===== src/rtl/shreg_pkg.sv =====
// rtl/shreg_pkg.sv - shared state encoding and line-level constants for the shreg receiver
package shreg_pkg;

  typedef enum logic [2:0] {
    IDLE = 3'd0,
    DATA = 3'd1,
    PAR  = 3'd2,
    STOP = 3'd3,
    BRK  = 3'd4
  } rx_state_t;

  localparam logic START_BIT  = 1'b0;
  localparam logic STOP_BIT   = 1'b1;
  localparam logic IDLE_LEVEL = 1'b1;

endpackage


===== src/rtl/shreg_rx_out.sv =====
// rtl/shreg_rx_out.sv - single-entry output holding register with valid/ready and overrun pulse
module shreg_rx_out #(
  parameter int W = 8
) (
  input  logic         clk,
  input  logic         rst,
  input  logic         load,
  input  logic [W-1:0] din,
  input  logic         ready,
  output logic [W-1:0] q,
  output logic         valid,
  output logic         ovr
);

  logic [W-1:0] q_q, q_d;
  logic         valid_q, valid_d;
  logic         ovr_q, ovr_d;
  logic         accept;

  // A full register frees up on the same edge it is consumed, so a new word can replace it.
  assign accept = load & (~valid_q | ready);

  always_comb begin
    q_d     = q_q;
    valid_d = valid_q;
    ovr_d   = load & valid_q & ~ready;
    if (accept) begin
      q_d     = din;
      valid_d = 1'b1;
    end else if (valid_q & ready) begin
      valid_d = 1'b0;
    end
  end

  always_ff @(posedge clk or posedge rst) begin
    if (rst) begin
      q_q     <= '0;
      valid_q <= 1'b0;
      ovr_q   <= 1'b0;
    end else begin
      q_q     <= q_d;
      valid_q <= valid_d;
      ovr_q   <= ovr_d;
    end
  end

  assign q     = q_q;
  assign valid = valid_q;
  assign ovr   = ovr_q;

endmodule


===== src/rtl/shreg_rx.sv =====
// rtl/shreg_rx.sv - serial frame receiver: start, W data bits MSB first, optional even parity, stop
// Optional parity bit enabled by defining SHREG_RX_PARITY_EN.
module shreg_rx
  import shreg_pkg::*;
#(
  parameter int W = 8
) (
  input  logic         clk,
  input  logic         rst,
  input  logic         si,
  input  logic         bit_en,
  output logic [W-1:0] q,
  output logic         valid,
  input  logic         ready,
  output logic         ferr,
  output logic         perr,
  output logic         ovr
);

  localparam int CW = (W > 1) ? $clog2(W) : 1;

  rx_state_t     state_q, state_d;
  logic [CW-1:0] cnt_q, cnt_d;
  logic [W-1:0]  shift_q, shift_d;
  logic          ferr_q, ferr_d;
  logic          load;
`ifdef SHREG_RX_PARITY_EN
  logic          par_bad_q, par_bad_d;
  logic          perr_q, perr_d;
`endif

  always_comb begin
    state_d = state_q;
    cnt_d   = cnt_q;
    shift_d = shift_q;
    ferr_d  = 1'b0;
    load    = 1'b0;
`ifdef SHREG_RX_PARITY_EN
    par_bad_d = par_bad_q;
    perr_d    = 1'b0;
`endif
    if (bit_en) begin
      case (state_q)
        IDLE: begin
          if (si == START_BIT) begin
            cnt_d   = '0;
            state_d = DATA;
          end
        end
        DATA: begin
          shift_d = {shift_q[W-2:0], si};
          cnt_d   = cnt_q + CW'(1);
          if (cnt_q == CW'(W - 1)) begin
`ifdef SHREG_RX_PARITY_EN
            state_d = PAR;
`else
            state_d = STOP;
`endif
          end
        end
`ifdef SHREG_RX_PARITY_EN
        PAR: begin
          // Even parity: data bits plus parity bit must XOR to zero.
          par_bad_d = ^{shift_q, si};
          state_d   = STOP;
        end
`endif
        STOP: begin
          if (si == STOP_BIT) begin
            state_d = IDLE;
`ifdef SHREG_RX_PARITY_EN
            if (par_bad_q) perr_d = 1'b1;
            else           load   = 1'b1;
`else
            load = 1'b1;
`endif
          end else begin
            ferr_d  = 1'b1;
            state_d = BRK;
          end
        end
        BRK: begin
          // Only a return to the idle level re-arms start detection.
          if (si == IDLE_LEVEL) state_d = IDLE;
        end
        default: state_d = IDLE;
      endcase
    end
  end

  always_ff @(posedge clk or posedge rst) begin
    if (rst) begin
      state_q <= IDLE;
      cnt_q   <= '0;
      shift_q <= '0;
      ferr_q  <= 1'b0;
`ifdef SHREG_RX_PARITY_EN
      par_bad_q <= 1'b0;
      perr_q    <= 1'b0;
`endif
    end else begin
      state_q <= state_d;
      cnt_q   <= cnt_d;
      shift_q <= shift_d;
      ferr_q  <= ferr_d;
`ifdef SHREG_RX_PARITY_EN
      par_bad_q <= par_bad_d;
      perr_q    <= perr_d;
`endif
    end
  end

  assign ferr = ferr_q;
`ifdef SHREG_RX_PARITY_EN
  assign perr = perr_q;
`else
  assign perr = 1'b0;
`endif

  shreg_rx_out #(.W(W)) u_out (
    .clk   (clk),
    .rst   (rst),
    .load  (load),
    .din   (shift_q),
    .ready (ready),
    .q     (q),
    .valid (valid),
    .ovr   (ovr)
  );

endmodule


===== config.mk =====
export PLATFORM = asap7
export DESIGN_NAME = shreg_rx
export DESIGN_NICKNAME = d
export VERILOG_FILES = /design/src/rtl/shreg_pkg.sv /design/src/rtl/shreg_rx_out.sv /design/src/rtl/shreg_rx.sv
export SDC_FILE = /design/constraint.sdc
export NUM_CORES = 1
export LEC_CHECK = 0
export BUFFER_PORTS_ARGS = -buffer_cell BUFx3_ASAP7_75t_R
export CAP_MARGIN = 20
export CORE_ASPECT_RATIO = 1.4
export CORE_MARGIN = 1.2
export CORE_UTILIZATION = 30
export CORNER = BC
export CTS_BUF_LIST = BUFx16f_ASAP7_75t_R
export DETAILED_ROUTE_END_ITERATION = 6
export MAX_ROUTING_LAYER = M5
export SLEW_MARGIN = 15
export SYNTH_ARGS = -nofsm -noshare
export SYNTH_HDL_FRONTEND = slang
export SYNTH_SLANG_ARGS = --single-unit

===== constraint.sdc =====
# times in ps, capacitances in fF
create_clock -name clk -period 280 [get_ports clk]
set_input_delay 14 -clock clk [delete_from_list [all_inputs] [get_ports clk]]
set_output_delay 14 -clock clk [all_outputs]
set_load 3 [all_outputs]

---- After elaboration in Yosys (flattened, before gate mapping) ----
Cells that the tools add are included.
word-level totals
  bits of input ports ..................... 5
  bits in read-only memories .............. 0
  bits in latches ......................... 0
  logic and storage cells ................. 43
  flip-flop bits (word level) ............. 25
  memory bits (writable) .................. 0
  memories ................................ 0
  output and inout port bits .............. 12
cells by class
  multiply operators ...................... 0
  $lt $le $gt $ge ......................... 0
  bitwise gates (word level) .............. 7
  mux-type cells .......................... 15
  div/mod/pow operators ................... 0
  add/sub/neg operators ................... 1
  eq/ne operators ......................... 7
  reduce and logical (&&, ||, !) cells .... 6
  shift operators ......................... 0
operators with widths
  cell                   count
  $mux W3                5
  $pmux W3 S4            1
  $mux W1                8
  $eq A3 B3 Y1 const B   2
  $ne A2 B2 Y1 const B   3
  $pmux W3 S2            1
  $and A1 B1 Y1          4
  $reduce_and A4 Y1      1
  $reduce_bool A2 Y1     2
  $add A3 B1 Y3 const B  1
  $eq A3 B1 Y1 const B   1
  $eq A3 B2 Y1 const B   1
  $logic_not A3 Y1       1
  $reduce_and A3 Y1      1
  $not A1 Y1             2
  $reduce_and A2 Y1      1
  $or A1 B1 Y1           1

---- Logic depth before layout (Yosys ltp) ----
Gate-level depths: netlist of the first run.
  depth after elaboration ................. 5
  gate-level depth with buffers ........... 6

---- Cells and area by module ----
A second synthesis of the first run with hierarchy kept.
second synthesis, totals
  cells, all modules ...................... 119
  area, all modules ....................... 17.379 um^2
modules (own cells, without submodules)
  module        cells each  times used  area each (um^2)  sequential area each (um^2)
  shreg_rx      76          1           10.993            5.686
  shreg_rx_out  43          1           6.386             3.791

---- Worst setup path before layout of the first run ----
No wires, ideal clock.
  path type ............................... register to register
  from .................................... register state_q[0]
  to ...................................... register u_out.q_q[0] (netlist: u_out.q[0])
  arrival ................................. 138.2 ps
  path slack .............................. 127.1 ps
  library setup time ...................... 14.7 ps
  clock period less this slack ............ 152.9 ps
  cell stages (with the launch flop) ...... 6
  path through ............................ DFFASRHQNx1 > BUFx4f > INVx3 > AND5x2 > BUFx6f > OA21x2
between the ends
  word-level cells in the longest chain between the ends .. 4
ends and longest elaborated chain
  item                      line                RTL
  start: declaration        shreg_rx.sv:22      rx_state_t state_q, state_d;
  start signal: assignment  shreg_rx.sv:102     state_q <= state_d;
  $eq A3 B2 Y1              shreg_rx.sv:43      case (state_q)
  $mux W1                   shreg_rx.sv:43
  $mux W1                   shreg_rx.sv:42      if (bit_en) begin
  $and A1 B1 Y1             shreg_rx_out.sv:21  assign accept = load & (~valid_q | ready);
  end signal: assignment    shreg_rx_out.sv:41  q_q <= q_d;
  end: declaration          shreg_rx_out.sv:15  logic [W-1:0] q_q, q_d;
No other way between the ends.
A chain may end at the register's enable or synchronous reset.

---- Worst setup path in the final report of the first run ----
  from .................................... register state_q[0]
  to ...................................... register u_out.q_q[4] (netlist: u_out.q[4])
The elaborated chain is that of the path after synthesis.

==> out/qor.txt, run 1 <==
Critical path type - reg2reg
Starting Density - 0.3122
CTS tree - built
DR WL/cell - 1.136 um
Total CTS buffers - 3
YS warnings - 1
WL M4 - 15 um
Number of global-route vias before repair - 967
Pin count of the biggest net entering global routing - 26
Highest-count cells in the layout ignoring fill and taps - DFFASRHQNx1 (25), TIEHIx1 (25), INVx1 (20)
Worst r2r src - state_q[0]
# nets final - 155
Post-DP HPWL - 187.1 um
Post-synth top area share - 0.5608
CP Launch Point - state_q[0]
Core area - 54.12 um^2
Prevailing post-synth register cell - DFFASRHQNx1
CP Launch Type - register
Worst VDD drop - 4.956 mV
Worst hold path depth - 2
Cell Pwr Density - 27110 mW/mm^2
Final wirelength - 242 um
Cell Rows - 32
Area Overhead vs Synth - 28.47%
Fraction of registers with async set/reset - 1.000
Post-synth top area cell - DFFASRHQNx1
Worst path required time - 295 ps
Post-DRT Antenna Nets - 0
Die Ht - 11.28 um
Status - finished, final reports clean
Total clock sinks - 25
Worst slew pin tran - 150.7 ps
Die X - 8.743 um
Synthesized area per cell - 0.1536 um^2
Tcrit/Tclk final - 0.6054
Setup TNS - 0 ps
First-pass GRT wire length - 425 um
Max Freq - 5900 MHz
Tmin final - 169.5 ps
DRC - 0
Post-Syn Instances - 110
Synth top area cells - DFFASRHQNx1 (56%), OA21x2 (7.9%), NAND2x1 (5.7%)
Drt via density - 4.610
H-tree Lvls - 1
Worst Min Path Start - si
Clk pin slew, worst setup/hold paths - 9 ps
All-Layer GR Usage - 0.04384
Buffers on Ports - 15
Ant diodes - 0
Cells on worst reg2reg path - 3
Routed wl M3 - 123 um
Endpoints failing setup - 0
Pleak - 9.823 nW
GRT overflow - 0
Iter 0 DRT Violations - 34
Worst-case clock skew - 1.880 ps
Worst slew margin - 0.5291
Skew-Pair Late Insertion Delay - 29 ps
Final Hold Viols - 0
Max clock buf depth - 2
Fin util - 0.4011
M2 WL - 94 um
RSZ-0062 raised after global routing - false
Max_cap viols - 0
RePlAce Congestion - 0.5139
Crit path DAT - 185 ps
Synth unique cells - 22
Hold WC Path Type - in2reg
Layout cell share with drive strength beyond 1 - 0.2886
Synthesized cell area - 16.90 um^2
DR vias - 982
Synth Register Bits - 25
Die ar. - 98.62 um^2
Final count of pins violating max slew - 0
Clock root buffer - BUFx16f
Sequential fraction of the synthesis area - 0.5608
IO Count - 17
Cts repair resizes - 0
Worst-path fanout max - 16
TritonRoute pass-1 iters - 2
Crit path capture type - register
-- through the flow --
stage | cells | setup WS, ps | cell area (um^2) | hold WS, ps | total power [mW]
6_report | 213 | 110.5 | 21.71 | 0.3841 | 0.5886
3_3_place_gp | 208 | 114.7 | 20.63 | 24.81 | 0.4448
3_5_place_dp | 208 | 112.2 | 20.63 | 25.40 | 0.4467
4_1_cts | 213 | 111.5 | 21.71 | 0.2934 | 0.5935
2_1_floorplan | 134 | 127.1 | 17.95 | 9.153 | 0.4021
5_1_grt | 213 | 106.0 | 21.71 | 0.6800 | 0.6095
-- layer usage --
metal	share of wire	up-vias	track usage
M7	0	-	-
M1	-	399	-
M2	0.39	529	0.06895
M4	0.062	10	0.009528
M5	0.033	0	0.01476
M6	0	0	-
M3	0.51	44	0.07033
-- cell type report --
class / instances / area (um^2)
tie cells: 26 / 1.137
clock buffers: 3 / 0.9623
multi-input cells: 58 / 5.934
fillers: 258 / 32.41
repair buffers: 16 / 1.385
clock inverters: 1 / 0.04374
well taps: 64 / 1.866
flip-flops and latches: 25 / 9.477
inverters: 20 / 0.9040
-- logic make-up after synthesis --
logic type / Yosys count / share of synthesized area
flops: 25 / 0.5608
other cells: 2 / 0.005177
compound gates: 29 / 0.1872
simple gates: 29 / 0.1639
buf+inv: 25 / 0.08283
-- sequential cells by signal (all words and copies together), names as in the netlist --
name / cells
shift_q: 8
cnt_q: 3
ferr: 1
u_out.ovr: 1
state_q: 3
u_out.q: 8
u_out.valid: 1
-- what timing repair did --
item | CTS | global route
endpoints found under the setup margin | 0 | 0
setup buffers | 0 | 0
hold endpoints to repair | 1 | 0
hold buffers | 1 | 0
-- where the power goes --
part           total, mW  leakage, nW  switching, mW  internal, mW
Sequential         0.241         2.91         0.0397         0.201
Combinational      0.202         5.92          0.103        0.0983
Clock              0.146        0.995         0.0471        0.0987
-- synth_stat cells (all sizes together) (2+ instances only) --
master	number
OA21	13
AND4	2
OAI21	2
DFFASRHQN	25
BUF	5
NOR2	2
NAND2	11
AO21	3
AND2	9
AND3	3
AOI21	8
INV	20
AO32	2
-- worst max-delay path, cell delays in order, from the launching register on --
cell and delay (ps):
DFFASRHQNx1 63, INVx3 14, AND5x2 49, OA21x2 24
-- path summary, 6_finish.rpt --
path	to	slack, ps
min in group asynchronous	ferr	22
max in group asynchronous	u_out.q[2]	236
max reg2reg	u_out.q[4]	111
min	u_out.ovr	0.4
max	u_out.q[4]	111
min reg2reg	shift_q[7]	41
Power figures use the tool's default switching activity.
==> inputs of run 2 (changes only) <==
- clock period: 280 -> 150 ps (I/O delays scaled with it)
==> run 2 against run 1 <==
The flow now finishes with violations (setup timing). Routed wire length rose by 9.1%. Core utilization up 2.5 points. Combinational power is 110% higher. Sequential share of layout area shrank 2.6 points. Critical path depth unchanged. Count of clock-buffer cells in the layout unchanged. Design area increased by 6.3%. Power is 97% higher. Cell count grew 7.0%. Clock skew about the same. Largest power group unchanged.
==> out/qor.txt, run 2 (synthesis gave the netlist of run 1 again) <==
Worst slew margin - 0.8225
Pleak - 11.22 nW
Pint - 780.2 uW
Crit path DAT - 166 ps
Failing checks - setup timing
Net switching power figure - 376.4 uW
Post-DRT Antenna Nets - 0
Worst VDD drop - 10.03 mV
Status - complete, but fails checks
GRT overflow - 0
Critical path type - reg2reg
CTS tree - built
Number of global-route vias before repair - 1079
WL M4 - 15 um
Sequential share of power - 0.383
Max Freq - 6634 MHz
First-pass GRT wire length - 453 um
Clock root buffer - BUFx16f
Worst hold path depth - 4
RSZ-0062 raised after global routing - true
Area occupied by multi-input gates - 5.949 um^2
Max_cap viols - 0
Total clock sinks - 25
Tmin final - 150.7 ps
Post-DP HPWL - 199.7 um
Cell Rows - 32
H-tree Lvls - 1
Seq. cell area - 9.477 um^2
Die X - 8.743 um
Hold Path End - u_out.valid
Layout cell share with drive strength beyond 1 - 0.3659
Worst-path fanout max - 16
Area Overhead vs Synth - 36.58%
Drt via density - 4.697
Clock Power Share - 0.246
Clk pin slew, worst setup/hold paths - 10 ps
DRC - 0
# nets final - 170
Final count of pins violating max slew - 0
IO Count - 17
Ant diodes - 0
Tcrit/Tclk final - 1.005
Worst path required time - 165 ps
DR WL/cell - 1.158 um
Post-route setup slack - -0.7440 ps
All-Layer GR Usage - 0.04640
Starting Density - 0.3122
M2 WL - 100 um
Post-Place Worst Slack - 1.098 ps
Buffers on Ports - 15
Die Ht - 11.28 um
Endpoints failing setup - 6
TritonRoute pass-1 iters - 2
Sw frac - 0.3254
Die ar. - 98.62 um^2
Crit path capture type - register
Worst-case clock skew - 1.843 ps
Worst slew pin tran - 56.80 ps
Cell Pwr Density - 50110 mW/mm^2
Register-to-register setup slack - -0.7 ps
RePlAce Congestion - 0.5028
CP Launch Type - register
Final wirelength - 264 um
Final Hold Viols - 0
Cells on worst reg2reg path - 3
Reg2reg end - u_out.q[6]
Worst r2r src - state_q[0]
Iter 0 DRT Violations - 23
Max clock buf depth - 2
Skew-Pair Late Insertion Delay - 30 ps
Total CTS buffers - 3
Core area - 54.12 um^2
Fillers - 266
Worst Min Path Start - ready
Routed wl M3 - 144 um
Pin count of the biggest net entering global routing - 26
Combinational share of power - 0.371
Worst Hold Slack - 7.941 ps
Highest-count cells in the layout ignoring fill and taps - DFFASRHQNx1 (25), TIEHIx1 (25), BUFx3 (24)
Hold WC Path Type - in2reg
DR vias - 1071
-- run 2: through the flow --
stage	total power, mW	cell area (um^2)	TNS [ps]	utilization	cells
2_1_floorplan	0.7547	18.01	-20.64	-	134
3_3_place_gp	0.8660	21.49	0	0.3971	217
3_5_place_dp	0.8718	21.49	0	0.3971	217
4_1_cts	1.160	22.98	0	0.4246	227
5_1_grt	1.195	23.08	-22.28	0.4265	228
6_report	1.157	23.08	-3.369	0.4265	228
-- run 2: timing repair --
action,CTS,global route
resized for setup,0,1
hold endpoints to repair,5,0
pin swaps,1,1
endpoints found under the setup margin,3,17
setup buffers,0,1
hold buffers,6,0
-- run 2: per-layer routing --
metal  GRT usage  up-vias  part of all wire
M7             -        -                 0
M6             -        0                 0
M5      0.009549        0             0.015
M1             -      429                 -
M3       0.07900       36              0.55
M4       0.01284        7             0.057
M2       0.07039      599              0.38
-- run 2: worst max-delay path by stage --
stage                 from    endpoint  slack (ps)  cells after the start
6_report        state_q[0]  u_out.q[6]        -0.7                      3
2_1_floorplan   state_q[0]  u_out.q[0]          -3                      5
5_1_grt         state_q[0]  u_out.q[6]          -3                      3
3_3_place_gp   u_out.valid  u_out.q[3]           3                      3
4_1_cts         state_q[0]  u_out.q[6]         0.4                      3
3_5_place_dp    state_q[0]  u_out.q[2]           1                      3
-- run 2: power groups by stage --
stage	Clock, mW	Combinational [mW]	Sequential, mW
5_1_grt	0.293	0.454	0.448
4_1_cts	0.288	0.429	0.444
6_report	0.285	0.429	0.443
3_5_place_dp	0	0.424	0.448
2_1_floorplan	0	0.314	0.441
3_3_place_gp	0	0.419	0.447
-- run 2: area by class of cell --
type | count | share of cell area
Sequential cell | 25 | 0.4106
Multi-Input combinational cell | 58 | 0.2577
Timing Repair Buffer | 31 | 0.1162
Inverter | 20 | 0.03980
Clock buffer | 3 | 0.04169
Tie cell | 26 | 0.04927
Clock inverter | 1 | 0.003790
Tap cell | 64 | 0.08086
-- run 2: critical path, cell delays in order (launching register included) --
cell	delay, ps
DFFASRHQNx1	50
INVx4	10
AND5x2	49
OA21x2	24
==> inputs of run 3 (changes only) <==
- CORE_UTILIZATION: 30 -> 51
- PLACE_DENSITY: not set -> 0.76
==> run 3 against run 2 <==
The run ends with hold timing, setup timing unresolved. Via count rose by 1.2%. Setup slack improved by 0.41 ps. Largest power group unchanged. Register-to-register slack about the same. Sequential share of layout area is 1.1 points higher. Clock power is 5% lower. Highest routed layer unchanged. Global-route usage increased by 2.3 points.
==> out/qor.txt, run 3 (synthesis gave the netlist of run 1 again) <==
Tmin final - 150.3 ps
Sw frac - 0.3214
Worst-case clock skew - 2.111 ps
Area occupied by multi-input gates - 5.934 um^2
Drt via density - 5.137
Worst-path fanout max - 16
Seq. cell area - 9.477 um^2
Total CTS buffers - 3
GRT overflow - 0
Sequential share of power - 0.385
Buffers on Ports - 15
Critical path type - reg2reg
Tcrit/Tclk final - 1.002
DRC - 0
Worst path required time - 164 ps
RePlAce Congestion - 0.4990
Clock root buffer - BUFx16f
All-Layer GR Usage - 0.06940
Clock Power Share - 0.236
Worst VDD drop - 18.83 mV
Total clock sinks - 25
TritonRoute pass-1 iters - 2
DR vias - 1084
Ant diodes - 0
IO Count - 17
CP Launch Type - register
Final instance area - 22.50 um^2
Worst Hold Slack - -0.4194 ps
Final wirelength - 267 um
Hold WC Path Type - in2async
Combinational share of power - 0.379
Pleak - 11.09 nW
Final Hold Viols - 2
Post-DP HPWL - 206.9 um
Final std cells w/o fill - 211
Pin count of the biggest net entering global routing - 26
Max_cap viols - 0
Placed Area - 20.94 um^2
RSZ-0062 raised after global routing - true
M2 WL - 89 um
Max clock buf depth - 2
Net switching power figure - 370.1 uW
CTS tree - built
Crit path DAT - 164 ps
Cell Pwr Density - 51180 mW/mm^2
Post-Place Worst Slack - 2.200 ps
Fillers - 145
Layout cell share with drive strength beyond 1 - 0.3497
H-tree Lvls - 1
Die ar. - 66.90 um^2
Endpoints failing setup - 3
Placed insts - 200
Highest-count cells in the layout ignoring fill and taps - DFFASRHQNx1 (25), TIEHIx1 (25), BUFx3 (25)
WL M4 - 16 um
Die X - 7.264 um
Number of global-route vias before repair - 1086
Post-route setup slack - -0.3341 ps
Crit path capture type - register
Starting Density - 0.5426
Clk pin slew, worst setup/hold paths - 10 ps
Pint - 781.3 uW
Iter 0 DRT Violations - 39
Area Overhead vs Synth - 33.13%
Final count of pins violating max slew - 0
First-pass GRT wire length - 467 um
Worst slew pin tran - 55.24 ps
Core area - 31.14 um^2
Max Freq - 6652 MHz
Cts repair resizes - 0
Skew-Pair Late Insertion Delay - 29 ps
DR WL/cell - 1.265 um
Die Ht - 9.210 um
Cell Rows - 24
Cells on worst reg2reg path - 3
Fin util - 0.7224
# nets final - 169
Routed wl M3 - 152 um
Status - complete, but fails checks
Failing checks - hold timing, setup timing
Post-DRT Antenna Nets - 0
Worst slew margin - 0.8274
## run 3: power by group through the flow
stage	logic (mW)	registers [mW]	clock network, mW
2_1_floorplan	0.314	0.441	0
3_3_place_gp	0.414	0.447	0
3_5_place_dp	0.421	0.449	0
4_1_cts	0.426	0.445	0.274
5_1_grt	0.457	0.451	0.283
6_report	0.436	0.444	0.271
## run 3: cell type report
type                    instances  area share
clock buffers                   3     0.04277
clock inverters                 1    0.001944
inverters                      20     0.04083
multi-input cells              58      0.2638
flip-flops and latches         25      0.4213
well taps                      48     0.06222
tie cells                      26     0.05055
repair buffers                 30      0.1167
## run 3: what timing repair did
item / in CTS / in global routing
hold buffers: 4 / 0
hold endpoints to repair: 4 / 0
setup buffers: 0 / 3
setup endpoints to repair: 0 / 13
## run 3: path summary, 6_finish.rpt
check	slack, ps	from	end
max	-0.3	u_out.valid	u_out.q[5]
min	-0.4	rst	cnt_q[0]
max reg2reg	-0.3	u_out.valid	u_out.q[5]
min reg2reg	41	shift_q[7]	shift_q[7]
max in group asynchronous	136	rst	u_out.q[2]
min in group clk	5	si	u_out.ovr
## run 3: metrics by stage
stage	TNS [ps]	total power [mW]
floorplan	-20.64	0.7547
global placement	0	0.8605
detailed placement	0	0.8700
CTS	0	1.145
global route	-25.85	1.191
finish	-0.6864	1.151
## run 3: worst max-delay path: stages (launching register included)
cell and delay, ps:
DFFASRHQNx1 41, OA21x2 19, AND5x2 50, OA21x2 24
## run 3: routing by layer
metal / GRT usage / part of all wire
M6: - / 0
M5: 0.01529 / 0.030
M4: 0.01604 / 0.060
M2: 0.1021 / 0.33
M7: - / 0
M3: 0.1220 / 0.57
